$ cat src/rtl/wb_select_unit.sv
// wb_select_unit: write-back source selector and register-file write driver.
//
// Accepts one retired instruction per ex_valid/ex_ready handshake and produces
// a registered one-cycle register-file write. The write value is the ALU
// result, PC+4, or an aligned and extended load word taken from the
// data-memory read response.
//
// Ports:
//   clk, rst_n           core clock, asynchronous active-low reset
//   ex_valid / ex_ready  instruction handshake from execute
//   ex_rd, ex_pc         destination register and instruction PC
//   alu_result           ALU result (effective byte address for loads)
//   wb_select            0 ALU, 1 PC+4, 2 LOAD, 3 NONE
//   load_funct3          LB/LH/LW/LBU/LHU encoding
//   mem_rvalid/mem_rdata data-memory read response (aligned word)
//   rf_we/rf_rd/rf_wdata registered register-file write port
//   wb_fault             one-cycle pulse on a misaligned or illegal load
module wb_select_unit #(
    parameter int XLEN         = 32,
    parameter int SEL_WB_WIDTH = 2
) (
    input  logic                    clk,
    input  logic                    rst_n,
    input  logic                    ex_valid,
    output logic                    ex_ready,
    input  logic [4:0]              ex_rd,
    input  logic [XLEN-1:0]         ex_pc,
    input  logic [XLEN-1:0]         alu_result,
    input  logic [SEL_WB_WIDTH-1:0] wb_select,
    input  logic [2:0]              load_funct3,
    input  logic                    mem_rvalid,
    input  logic [XLEN-1:0]         mem_rdata,
    output logic                    rf_we,
    output logic [4:0]              rf_rd,
    output logic [XLEN-1:0]         rf_wdata,
    output logic                    wb_fault
);

    localparam logic [SEL_WB_WIDTH-1:0] SEL_ALU  = SEL_WB_WIDTH'(0);
    localparam logic [SEL_WB_WIDTH-1:0] SEL_PC4  = SEL_WB_WIDTH'(1);
    localparam logic [SEL_WB_WIDTH-1:0] SEL_LOAD = SEL_WB_WIDTH'(2);

    typedef enum logic {S_IDLE, S_WAIT_MEM} state_t;

    state_t          r_state;
    state_t          w_next_state;
    logic [4:0]      r_rd;
    logic [2:0]      r_funct3;
    logic [1:0]      r_off;
    logic            w_accept;
    logic            w_direct;
    logic            w_load;
    logic            w_illegal;
    logic            w_misaligned;
    logic            w_load_fault;
    logic            w_load_go;
    logic            w_mem_done;
    logic [7:0]      w_byte;
    logic [15:0]     w_half;
    logic [XLEN-1:0] w_load_data;

    always_comb begin
        w_accept     = ex_valid && ex_ready;
        w_direct     = (wb_select == SEL_ALU) || (wb_select == SEL_PC4);
        w_load       = wb_select == SEL_LOAD;
        w_illegal    = (load_funct3 == 3'b011) || (load_funct3[2:1] == 2'b11);
        w_misaligned = ((load_funct3[1:0] == 2'b01) && alu_result[0]) ||
                       ((load_funct3 == 3'b010) && (alu_result[1:0] != 2'b00));
        w_load_fault = w_accept && w_load && (w_illegal || w_misaligned);
        w_load_go    = w_accept && w_load && !w_illegal && !w_misaligned;
        w_mem_done   = (r_state == S_WAIT_MEM) && mem_rvalid;
    end

    // Only legal funct3 values are ever latched: bit1 set means LW,
    // bit0 set means halfword, otherwise byte; bit2 selects zero-extension.
    always_comb begin
        w_byte      = mem_rdata[{r_off, 3'b000} +: 8];
        w_half      = mem_rdata[{r_off[1], 4'b0000} +: 16];
        w_load_data = r_funct3[1] ? mem_rdata :
                      r_funct3[0] ? {{16{~r_funct3[2] & w_half[15]}}, w_half} :
                                    {{24{~r_funct3[2] & w_byte[7]}}, w_byte};
    end

    always_ff @(posedge clk or negedge rst_n) begin
        if (!rst_n)
            r_state <= S_IDLE;
        else
            r_state <= w_next_state;
    end

    always_comb begin
        w_next_state = r_state;
        if (r_state == S_IDLE)
            w_next_state = w_load_go ? S_WAIT_MEM : S_IDLE;
        else
            w_next_state = mem_rvalid ? S_IDLE : S_WAIT_MEM;
    end

    always_comb begin
        ex_ready = r_state == S_IDLE;
    end

    always_ff @(posedge clk or negedge rst_n) begin
        if (!rst_n) begin
            r_rd     <= '0;
            r_funct3 <= '0;
            r_off    <= '0;
            rf_we    <= 1'b0;
            rf_rd    <= '0;
            rf_wdata <= '0;
            wb_fault <= 1'b0;
        end else begin
            rf_we    <= 1'b0;
            wb_fault <= w_load_fault;
            if (w_accept && w_direct) begin
                rf_rd    <= ex_rd;
                rf_wdata <= (wb_select == SEL_PC4) ? ex_pc + XLEN'(4) : alu_result;
                rf_we    <= ex_rd != 5'd0;
            end
            if (w_load_go) begin
                r_rd     <= ex_rd;
                r_funct3 <= load_funct3;
                r_off    <= alu_result[1:0];
            end
            if (w_mem_done) begin
                rf_rd    <= r_rd;
                rf_wdata <= w_load_data;
                rf_we    <= r_rd != 5'd0;
            end
        end
    end

endmodule

$ cat config.mk
export PLATFORM = ihp-sg13g2
export DESIGN_NAME = wb_select_unit
export DESIGN_NICKNAME = d
export VERILOG_FILES = /design/src/rtl/wb_select_unit.sv
export SDC_FILE = /design/constraint.sdc
export NUM_CORES = 1
export LEC_CHECK = 0
export ABC_AREA = 1
export ABC_CLOCK_PERIOD_IN_PS = 2400
export BUFFER_PORTS_ARGS = -buffer_cell sg13g2_buf_4
export CAP_MARGIN = 5
export CELL_PAD_IN_SITES_DETAIL_PLACEMENT = 0
export CELL_PAD_IN_SITES_GLOBAL_PLACEMENT = 1
export CORE_UTILIZATION = 28
export DETAILED_ROUTE_END_ITERATION = 12
export MAX_ROUTING_LAYER = Metal4
export PLACE_DENSITY_LB_ADDON = 0.1
export REMOVE_ABC_BUFFERS = 1
export SYNTH_ARGS = -nofsm -noshare
export SYNTH_HDL_FRONTEND = slang
export SYNTH_SLANG_ARGS = --single-unit
$ cat constraint.sdc
create_clock -name clk -period 2.4 [get_ports clk]
set_clock_uncertainty 0.15 [all_clocks]
set_input_delay 0.24 -clock clk [delete_from_list [all_inputs] [get_ports clk]]
set_output_delay 0.24 -clock clk [all_outputs]
set_load 0.02 [all_outputs]
# ---- Yosys cells after proc, flatten, opt, wreduce, memory -nomap -nowiden
# Cells that the tools add are included.
dict set report totals {
  register_bits 50
  out_inout_bits 40
}
dict set report classes {
  shifts 2
  n_eq_ne 6
  n_addsub 1
  n_bitwise 4
  n_mux 12
  reduce_logical 20
}
# op count
set ops {}
lappend ops {{$mux 32} 5}
lappend ops {{$add 32x3->32 const B} 1}
lappend ops {{$shiftx 32x6->16} 1}
lappend ops {{$shiftx 32x6->8} 1}
lappend ops {{$mux 5} 2}
lappend ops {{$reduce_bool 5->1} 2}
lappend ops {{$logic_and 1x1->1} 9}
lappend ops {{$eq 3x2->1 const B} 2}
lappend ops {{$mux 1} 5}
lappend ops {{$eq 2x1->1 const B} 2}
lappend ops {{$eq 2x2->1 const B} 2}
lappend ops {{$logic_or 1x1->1} 4}
lappend ops {{$reduce_bool 2->1} 2}
lappend ops {{$and 1x1->1} 2}
lappend ops {{$logic_not 1->1} 2}
lappend ops {{$logic_not 2->1} 1}
lappend ops {{$not 1->1} 2}

# ---- Longest topological paths before layout
# Gate-level depths: netlist of the first run.
dict set report depth {
  word_depth 7
  ltp_mapped 17
  depth_no_buf 17
}

# ---- Worst setup path after synthesis of the first run
# Ideal clock, no wire load.
dict set report synth_timing {
  path_type {in2reg}
  start {in ex_pc[4]}
  end {reg rf_wdata[31]}
  n_path_buf 0
  t_arrival_ns 2.338
  path_stages 16
  slack_ns -0.205
  required_time_ns 2.133
  path_cell_list {nand3_1 > nor3_2 > nand4_1 > nor3_2 > nand4_1 > nor3_2 > nand4_1 > nor3_2 > nand4_1 > nor3_2 > nand3_1 > nand2b_2 > nand3_1 > nand2_1 > nand2_2 > nand2_2}
}
dict set report synth_via {
  elab_chain_cells 4
}
# item line_no
set synth_lines {}
lappend synth_lines {{start, declared} 27} ;# input logic [XLEN-1:0] ex_pc,
lappend synth_lines {{$add 32x3->32} 117} ;# rf_wdata <= (wb_select == SEL_PC4) ? ex_pc + XLEN'(4) : alu_result;
lappend synth_lines {{$mux 32} 117}
lappend synth_lines {{$mux 32} 115} ;# if (w_accept && w_direct) begin
lappend synth_lines {{$mux 32} 125} ;# if (w_mem_done) begin
lappend synth_lines {{end signal, assigned} 117}
lappend synth_lines {{end signal, assigned} 127} ;# rf_wdata <= w_load_data;
lappend synth_lines {{end, declared} 35} ;# output logic [XLEN-1:0] rf_wdata,
# No other way between the ends. The select of a mux whose other input is x is not followed.
# A chain may end at the register's enable or synchronous reset.

# ---- Worst setup path in the final report of the first run
dict set report layout_timing {
  start {in ex_pc[4]}
  end {reg rf_wdata[9]}
}
# Same word-level chain as after synthesis.

==> results.md, run 1 <==
* Fin util at 41.5%
* Hold path endpoint: r_state$_DFF_PN0_
* Vias post-DR at ~4100
* Share of post-route cells with drive strength above 1 at 24.2%
* Overall Global Routing Usage at between 10% and 20%
* Commonest non-fill, non-tap cell in the layout: buf_4
* Power per Cell Area at 293 mW/mm^2
* CTS max path bufs at 2
* Cell Area, Synth at 0.00634 sq mm
* Congestion Overflow GR at 0
* Hpwl dp at 17.4 mm
* Outcome: finished with violations
* Initial core utilization at 28.6%
* FF-to-FF Start: r_off[1]$_DFFE_PN0P_
* Register bit total from synthesis at 50
* Failing checks: setup timing
* Vias/cell at 5.65
* Placement Cell Area at 0.00874 sq mm
* R2R depth at 12
* WP buf/inv at 20
* Clock Pin Slew Worst Setup and Hold Paths at ~0.03 ns
* Antenna diodes at 0
* Critical Path End Type: register
* Top_reg_cell synth: dfrbpq_1
* Final hold vios at 0
* Number of antenna violations at the first check in global routing at 0
* Slew @ Worst Pin at 0.279 ns
* Design Power at about 0.0027 W
* Final setup viols at 1
* Post-route ant nets at 0
* Root buf cell: buf_8
* GPL Wtd Cong at 0.613
* Syn Area/Cell at 12.6 sq um
* Worst vdd ir at 4380 uV
* Critical path startpoint category: primary input
* Setup TNS at -0.0473 ns
* Vias in the first global route at 4302
* Layout area overhead at 44.8%
* MaxCap Viol Count at 0
* Htree depth at 3
* FP Rows at 39
* First-pass GRT wire length at 30.1 mm
* DRT Pass-1 Iters at 4
* Design Area, Final at 0.00919 sq mm
* Final WS setup at -0.0473 ns
* Crit path max-delay family: buffers and inverters
* Worst r2r dst: rf_wdata[17]$_DFFE_PN0P_
* Top cell type's share of synthesized area at about 39%
* DP Worst Slack at -0.144 ns
* Crit path required time at ~2.3 ns
* Die H at 186 um
* CP dominant cell by count: buf_1
* Die width at 186 um
* Commonest cells after routing, fill and taps aside: 146 x buf_4, 80 x o21ai_1, 75 x buf_1, 74 x inv_1, 74 x nand2_1
* Post-layout min period at 2.45 ns
* Largest net degree at the start of global routing at 9
* Clock Latency Late Sink at 0.18 ns
* Hold path depth at 2
* Slack of the worst reg-to-reg path at about 0.5 ns
* CTS Buf Count at 9
* Final Slew Violations at 0
* CP peak stage delay at ~0.13 ns
* Clock sink count at 50
* Tap Count at 0
* Initial DRC count at between 200 and 250
* Sequential fraction of the synthesis area at 38.6%
* HP Start: mem_rvalid
* Slowest CP cell: o21ai_1
* DRC viols at 0
* Core ar. at 0.0221 sq mm
* Crit path max fanout at 3
* Worst rel slew slack at 88.9%
* Hold Crit Class: in2reg
* Nets at around 830
* Worst Path Arrival at about 2.4 ns
* Leakage at about 860 nW
* Cell taking the most area after synthesis: dfrbpq_1
* Cts hold-fix bufs at 0
* Unrepaired setup endpoints after global routing: true
* YS warnings at 1
* DR WL/cell at 28.6 um
* Setup CP Type: in2reg
* Port Buffers at 149
* Max-fanout violation count at 0
* Num ports at 150
* Top post-synthesis cells by area: dfrbpq_1 39%, o21ai_1 11%, nand2_1 8.5%
* CTS tree: built
* Syn Inst Count at 503
* Drt total wl at 20.6 mm
* Max frequency at 409 MHz
* Unique masters post-synth at 26
* Period utilization at 102%
* Die area at 0.0344 sq mm
-- how the worst max path moves through the flow --
stage,start,to,cells past startpoint
after detailed placement,ex_pc[4],rf_wdata[31]$_DFFE_PN0P_,18
final,ex_pc[4],rf_wdata[9]$_DFFE_PN0P_,28
after global placement,ex_pc[4],rf_wdata[31]$_DFFE_PN0P_,18
after floorplan,ex_pc[4],rf_wdata[31]$_DFFE_PN0P_,16
after CTS,ex_pc[4],rf_wdata[31]$_DFFE_PN0P_,18
after global routing,ex_pc[4],rf_wdata[9]$_DFFE_PN0P_,28
-- synthesized netlist by cell type, types with 3 or more instances --
| cell type | number |
|---|---|
| nand2_1 | 74 |
| nand2b_1 | 12 |
| nor3_1 | 4 |
| buf_1 | 24 |
| o21ai_1 | 80 |
| a21oi_1 | 44 |
| nand3b_1 | 4 |
| nor2b_1 | 3 |
| nand4_1 | 6 |
| nand2_2 | 3 |
| xnor2_1 | 6 |
| dfrbpq_1 | 50 |
| nor2_1 | 38 |
| a21o_1 | 18 |
| inv_1 | 68 |
| mux2_1 | 4 |
| a221oi_1 | 7 |
| nand3_1 | 36 |
| a22oi_1 | 11 |
| nor3_2 | 5 |
-- power breakdown --
part	total (W)	internal [W]	switching (W)
logic	0.000762	0.000355	0.000406
clock network	0.000523	0.000284	0.000239
registers	0.00141	0.00133	0.0000733
total	0.00269	0.00197	0.000718
-- what timing repair did --
action / 4_1_cts / 5_1_grt
endpoints found under the setup margin: 0 / 7
resized for setup: 0 / 5
setup buffers: 0 / 21
-- registers in the layout, indices dropped and copies added, names as in the netlist --
register,flops
rf_wdata,32
rf_rd,5
r_off,2
r_rd,5
wb_fault,1
r_state,1
rf_we,1
r_funct3,3
-- cells by family (layout without fill, tap and decap cells) --
family / Yosys count / in the layout / synth area share [%]
xor+xnor: 7 / 7 / 1.60
mux: 4 / 4 / 1.14
flops: 50 / 50 / 38.6
simple gates: 187 / 187 / 24.7
compound gates: 160 / 160 / 24.8
buf+inv: 95 / 312 / 9.07
-- metrics by stage --
stage / hold slack, ns / std cells
after CTS: 0.0558 / 700
after floorplan: 0.118 / 477
after global placement: 0.128 / 685
after global routing: 0.0651 / 720
after detailed placement: 0.135 / 685
final: 0.0694 / 720
-- worst register-to-register path, delay by kind of cell, from the launching register on --
kind | cells | stage delay [ns]
buf+inv | 2 | 0.35
simple gates | 4 | 0.38
flops | 1 | 0.26
compound gates | 6 | 0.63
-- layer usage --
layer	share of wire [%]	track usage (%)	wire length (um)
Metal3	47	13.5	9620
Metal4	1.5	0	299
Metal5	0	-	0
Metal2	52	18.7	10700
-- cell type report --
type / instances / area, sq um
clock buffers: 9 / 212
clock inverters: 6 / 32.7
fillers: 1443 / 13000
inverters: 69 / 377
multi-input cells: 358 / 3320
flip-flops and latches: 50 / 2450
repair buffers: 228 / 2790
(Power assumes the default switching activity.)
==> run 2: changes to the inputs <==
ABC_AREA = 0   (was 1)
==> results.md, run 2 <==
* Port Buffers at 149 (unchanged)
* Drt total wl at 22.9 mm (+11%)
* DRC viols at 0 (unchanged)
* Syn Inst Count at 477 (-5.2%)
* Period utilization at 68.9% (-33 points)
* Outcome: finished clean
* Critical Path End Type: register
* Sequential fraction of the synthesis area at 35.9% (-2.7 points)
* Layout area overhead at 36.0%
* First-pass GRT wire length at 33.1 mm (+10%)
* Congestion Overflow GR at 0 (unchanged)
* Number of antenna violations at the first check in global routing at 0 (unchanged)
* Synth top cells by count: 50 x dfrbpq_1, 46 x o21ai_1, 38 x a21oi_1, 37 x mux2_1
* Hold Crit Class: in2reg
* Cells resized by post-CTS repair at 0 (unchanged)
* Cell Area, Synth at 0.00683 sq mm (+7.6%)
* Top cell type's share of synthesized area at 35.9% (-2.7 points)
* GPL Wtd Cong at 0.678 (+11%)
* Top-count cell post-synth: dfrbpq_1
* Worst Path Arrival at 1.57 ns (-0.78 ns)
* Max-fanout violation count at 0 (unchanged)
* Initial DRC count at 166 (-24%)
* Largest net degree at the start of global routing at 9 (unchanged)
* YS warnings at 1 (unchanged)
* Cell taking the most area after synthesis: dfrbpq_1
* Post-layout min period at 1.65 ns (-0.793 ns)
* Clock sink count at 50 (unchanged)
* Number of flip-flops in the largest register at 32 (unchanged)
* Worst rel slew slack at 79.0% (-9.8 points)
* Nets at 757 (-8.4%)
* Unique masters post-synth at 32 (+23%)
* Setup Buffers After CTS at 0 (unchanged)
* Final Slew Violations at 0 (unchanged)
* Slowest CP cell: or4_2
* Crit path required time at 2.31 ns (about the same)
* Tap Count at 0 (unchanged)
* Top_reg_cell synth: dfrbpq_1
* CTS max path bufs at 2 (unchanged)
* Die area at 0.0365 sq mm (+6.2%)
* Die H at 191 um (+3.0%)
* Syn Area/Cell at 14.3 sq um (+14%)
* Commonest cells after routing, fill and taps aside: 149 x buf_4, 50 x dfrbpq_1, 46 x o21ai_1, 46 x buf_1, 38 x a21oi_1
* CTS tree: built
* Worst vdd ir at 7200 uV (+65%)
* Vias in the first global route at 4359 (+1.3%)
* Leakage at 937 nW (+8.7%)
* Antenna diodes at 0 (unchanged)
* Htree depth at 3 (unchanged)
* Initial core utilization at 29.0% (+0.40 points)
* Unrepaired setup endpoints after global routing: false
* Slew @ Worst Pin at 0.526 ns (+0.247 ns)
* Num ports at 150 (unchanged)
* Crit path max-delay family: simple AND/OR/NAND/NOR gates
* Commonest non-fill, non-tap cell in the layout: buf_4
* FP Rows at 40 (+2.6%)
* Clock Latency Late Sink at 0.18 ns (about the same)
* Cts hold-fix bufs at 0 (unchanged)
* Vias/cell at 6.12 (+8.3%)
* Share of post-route cells with drive strength above 1 at 25.3% (+1.2 points)
* Register bit total from synthesis at 50 (unchanged)
* MaxCap Viol Count at 0 (unchanged)
* Post-route ant nets at 0 (unchanged)
* DRT Pass-1 Iters at 4 (unchanged)
* Final hold vios at 0 (unchanged)
* Max frequency at 604 MHz (+48%)
* Overall Global Routing Usage at 11.5% (+0.55 points)
* Critical-path cell list: buf_4, nand3_1, or4_2, buf_1, nor4_1, xor2_1, a21o_1
* Final setup viols at 0 (-1)
* Top Registers: rf_wdata (32), r_rd (5), rf_rd (5)
* DP Worst Slack at 0.554 ns (+0.698 ns)
* Clock Pin Slew Worst Setup and Hold Paths at 0.03 ns (about the same)
* DR WL/cell at 35.1 um (+23%)
* Power per Cell Area at 311 mW/mm^2 (+6.3%)
* WP buf/inv at 2 (-90%)
* CTS Buf Count at 9 (unchanged)
* Core ar. at 0.0235 sq mm (+6.2%)
* Top post-synthesis cells by area: dfrbpq_1 36%, mux2_1 9.8%, o21ai_1 6.1%
* Hpwl dp at 19.4 mm (+11%)
* Die width at 191 um (+3.0%)
* Crit path max fanout at 7 (+4)
* Critical path startpoint category: primary input
* CP peak stage delay at 0.38 ns (+0.25 ns)
* Vias post-DR at 3985 (-2.1%)
* Most flops, register: rf_wdata
* Root buf cell: buf_8
* Setup CP Type: in2reg
* Final WS setup at 0.745 ns (+0.793 ns)
* Setup TNS at 0 ns (+0.0473 ns)
## run 2: changes by cell type in the layout (fill, tap and decap cells not counted), sizes merged, moves of 14 or more
cell	previous run	this run
nand3	36	19
buf	237	207
inv	75	24
o21ai	80	46
mux2	4	38
nand2	77	33
a22oi	11	28
and2	0	14
## run 2: cell families after synthesis
group	count (synthesis)	synth area share [%]
DFF	50	35.9
xor gates and xnor gates	19	4.04
AOI/OAI and AO/OA	143	21.7
buffers and inverters	57	5.95
muxes	38	10.1
and+or+nand+nor	170	22.3
## run 2: metrics by stage
step | std cells | hold slack, ns | area [sq um] | utilization [%] | power [W]
final | 651 | 0.0703 | 9290 | 39.5 | 0.00289
after detailed placement | 636 | 0.151 | 9040 | 38.5 | 0.00238
after global routing | 651 | 0.0571 | 9290 | 39.5 | 0.00303
after CTS | 651 | 0.0567 | 9290 | 39.5 | 0.00291
after global placement | 636 | 0.140 | 9040 | 38.5 | 0.00237
after floorplan | 438 | 0.150 | 6520 | - | 0.00190
## run 2: final cells by class
type	count	area (sq um)
clock buffer	9	212
timing repair buffer	198	2520
sequential	50	2450
fill	1573	14200
multi-input combinational	370	3970
clock inverter	6	32.7
inverter	18	98.0
## run 2: path summary, 6_finish.rpt
check                                            to  cells after the start  slack, ns                 start
setup / recovery           rf_wdata[31]$_DFFE_PN0P_                      7       0.75              ex_pc[8]
hold / removal                    r_state$_DFF_PN0_                      2       0.07            mem_rvalid
setup reg to reg            rf_wdata[3]$_DFFE_PN0P_                      6       0.75  r_off[1]$_DFFE_PN0P_
min in group asynchronous  rf_wdata[31]$_DFFE_PN0P_                      1       0.12                 rst_n
hold reg to reg                rf_rd[0]$_DFFE_PN0P_                      2       0.16  rf_rd[0]$_DFFE_PN0P_
max in group asynchronous   rf_wdata[7]$_DFFE_PN0P_                      4       1.37                 rst_n
## run 2: report_power, final
part           total [W]  switching [W]  internal [W]
sequential       0.00145      0.0000954       0.00135
clock           0.000523       0.000238      0.000284
combinational   0.000918       0.000458      0.000460
## run 2: routing by layer
metal   global-route usage, %  up-vias  wire length, um
Metal3                   14.7       34            11200
Metal5                      -        -                0
Metal2                   18.9     1861            11400
Metal1                      -     2090                -
Metal4                      0        0              217
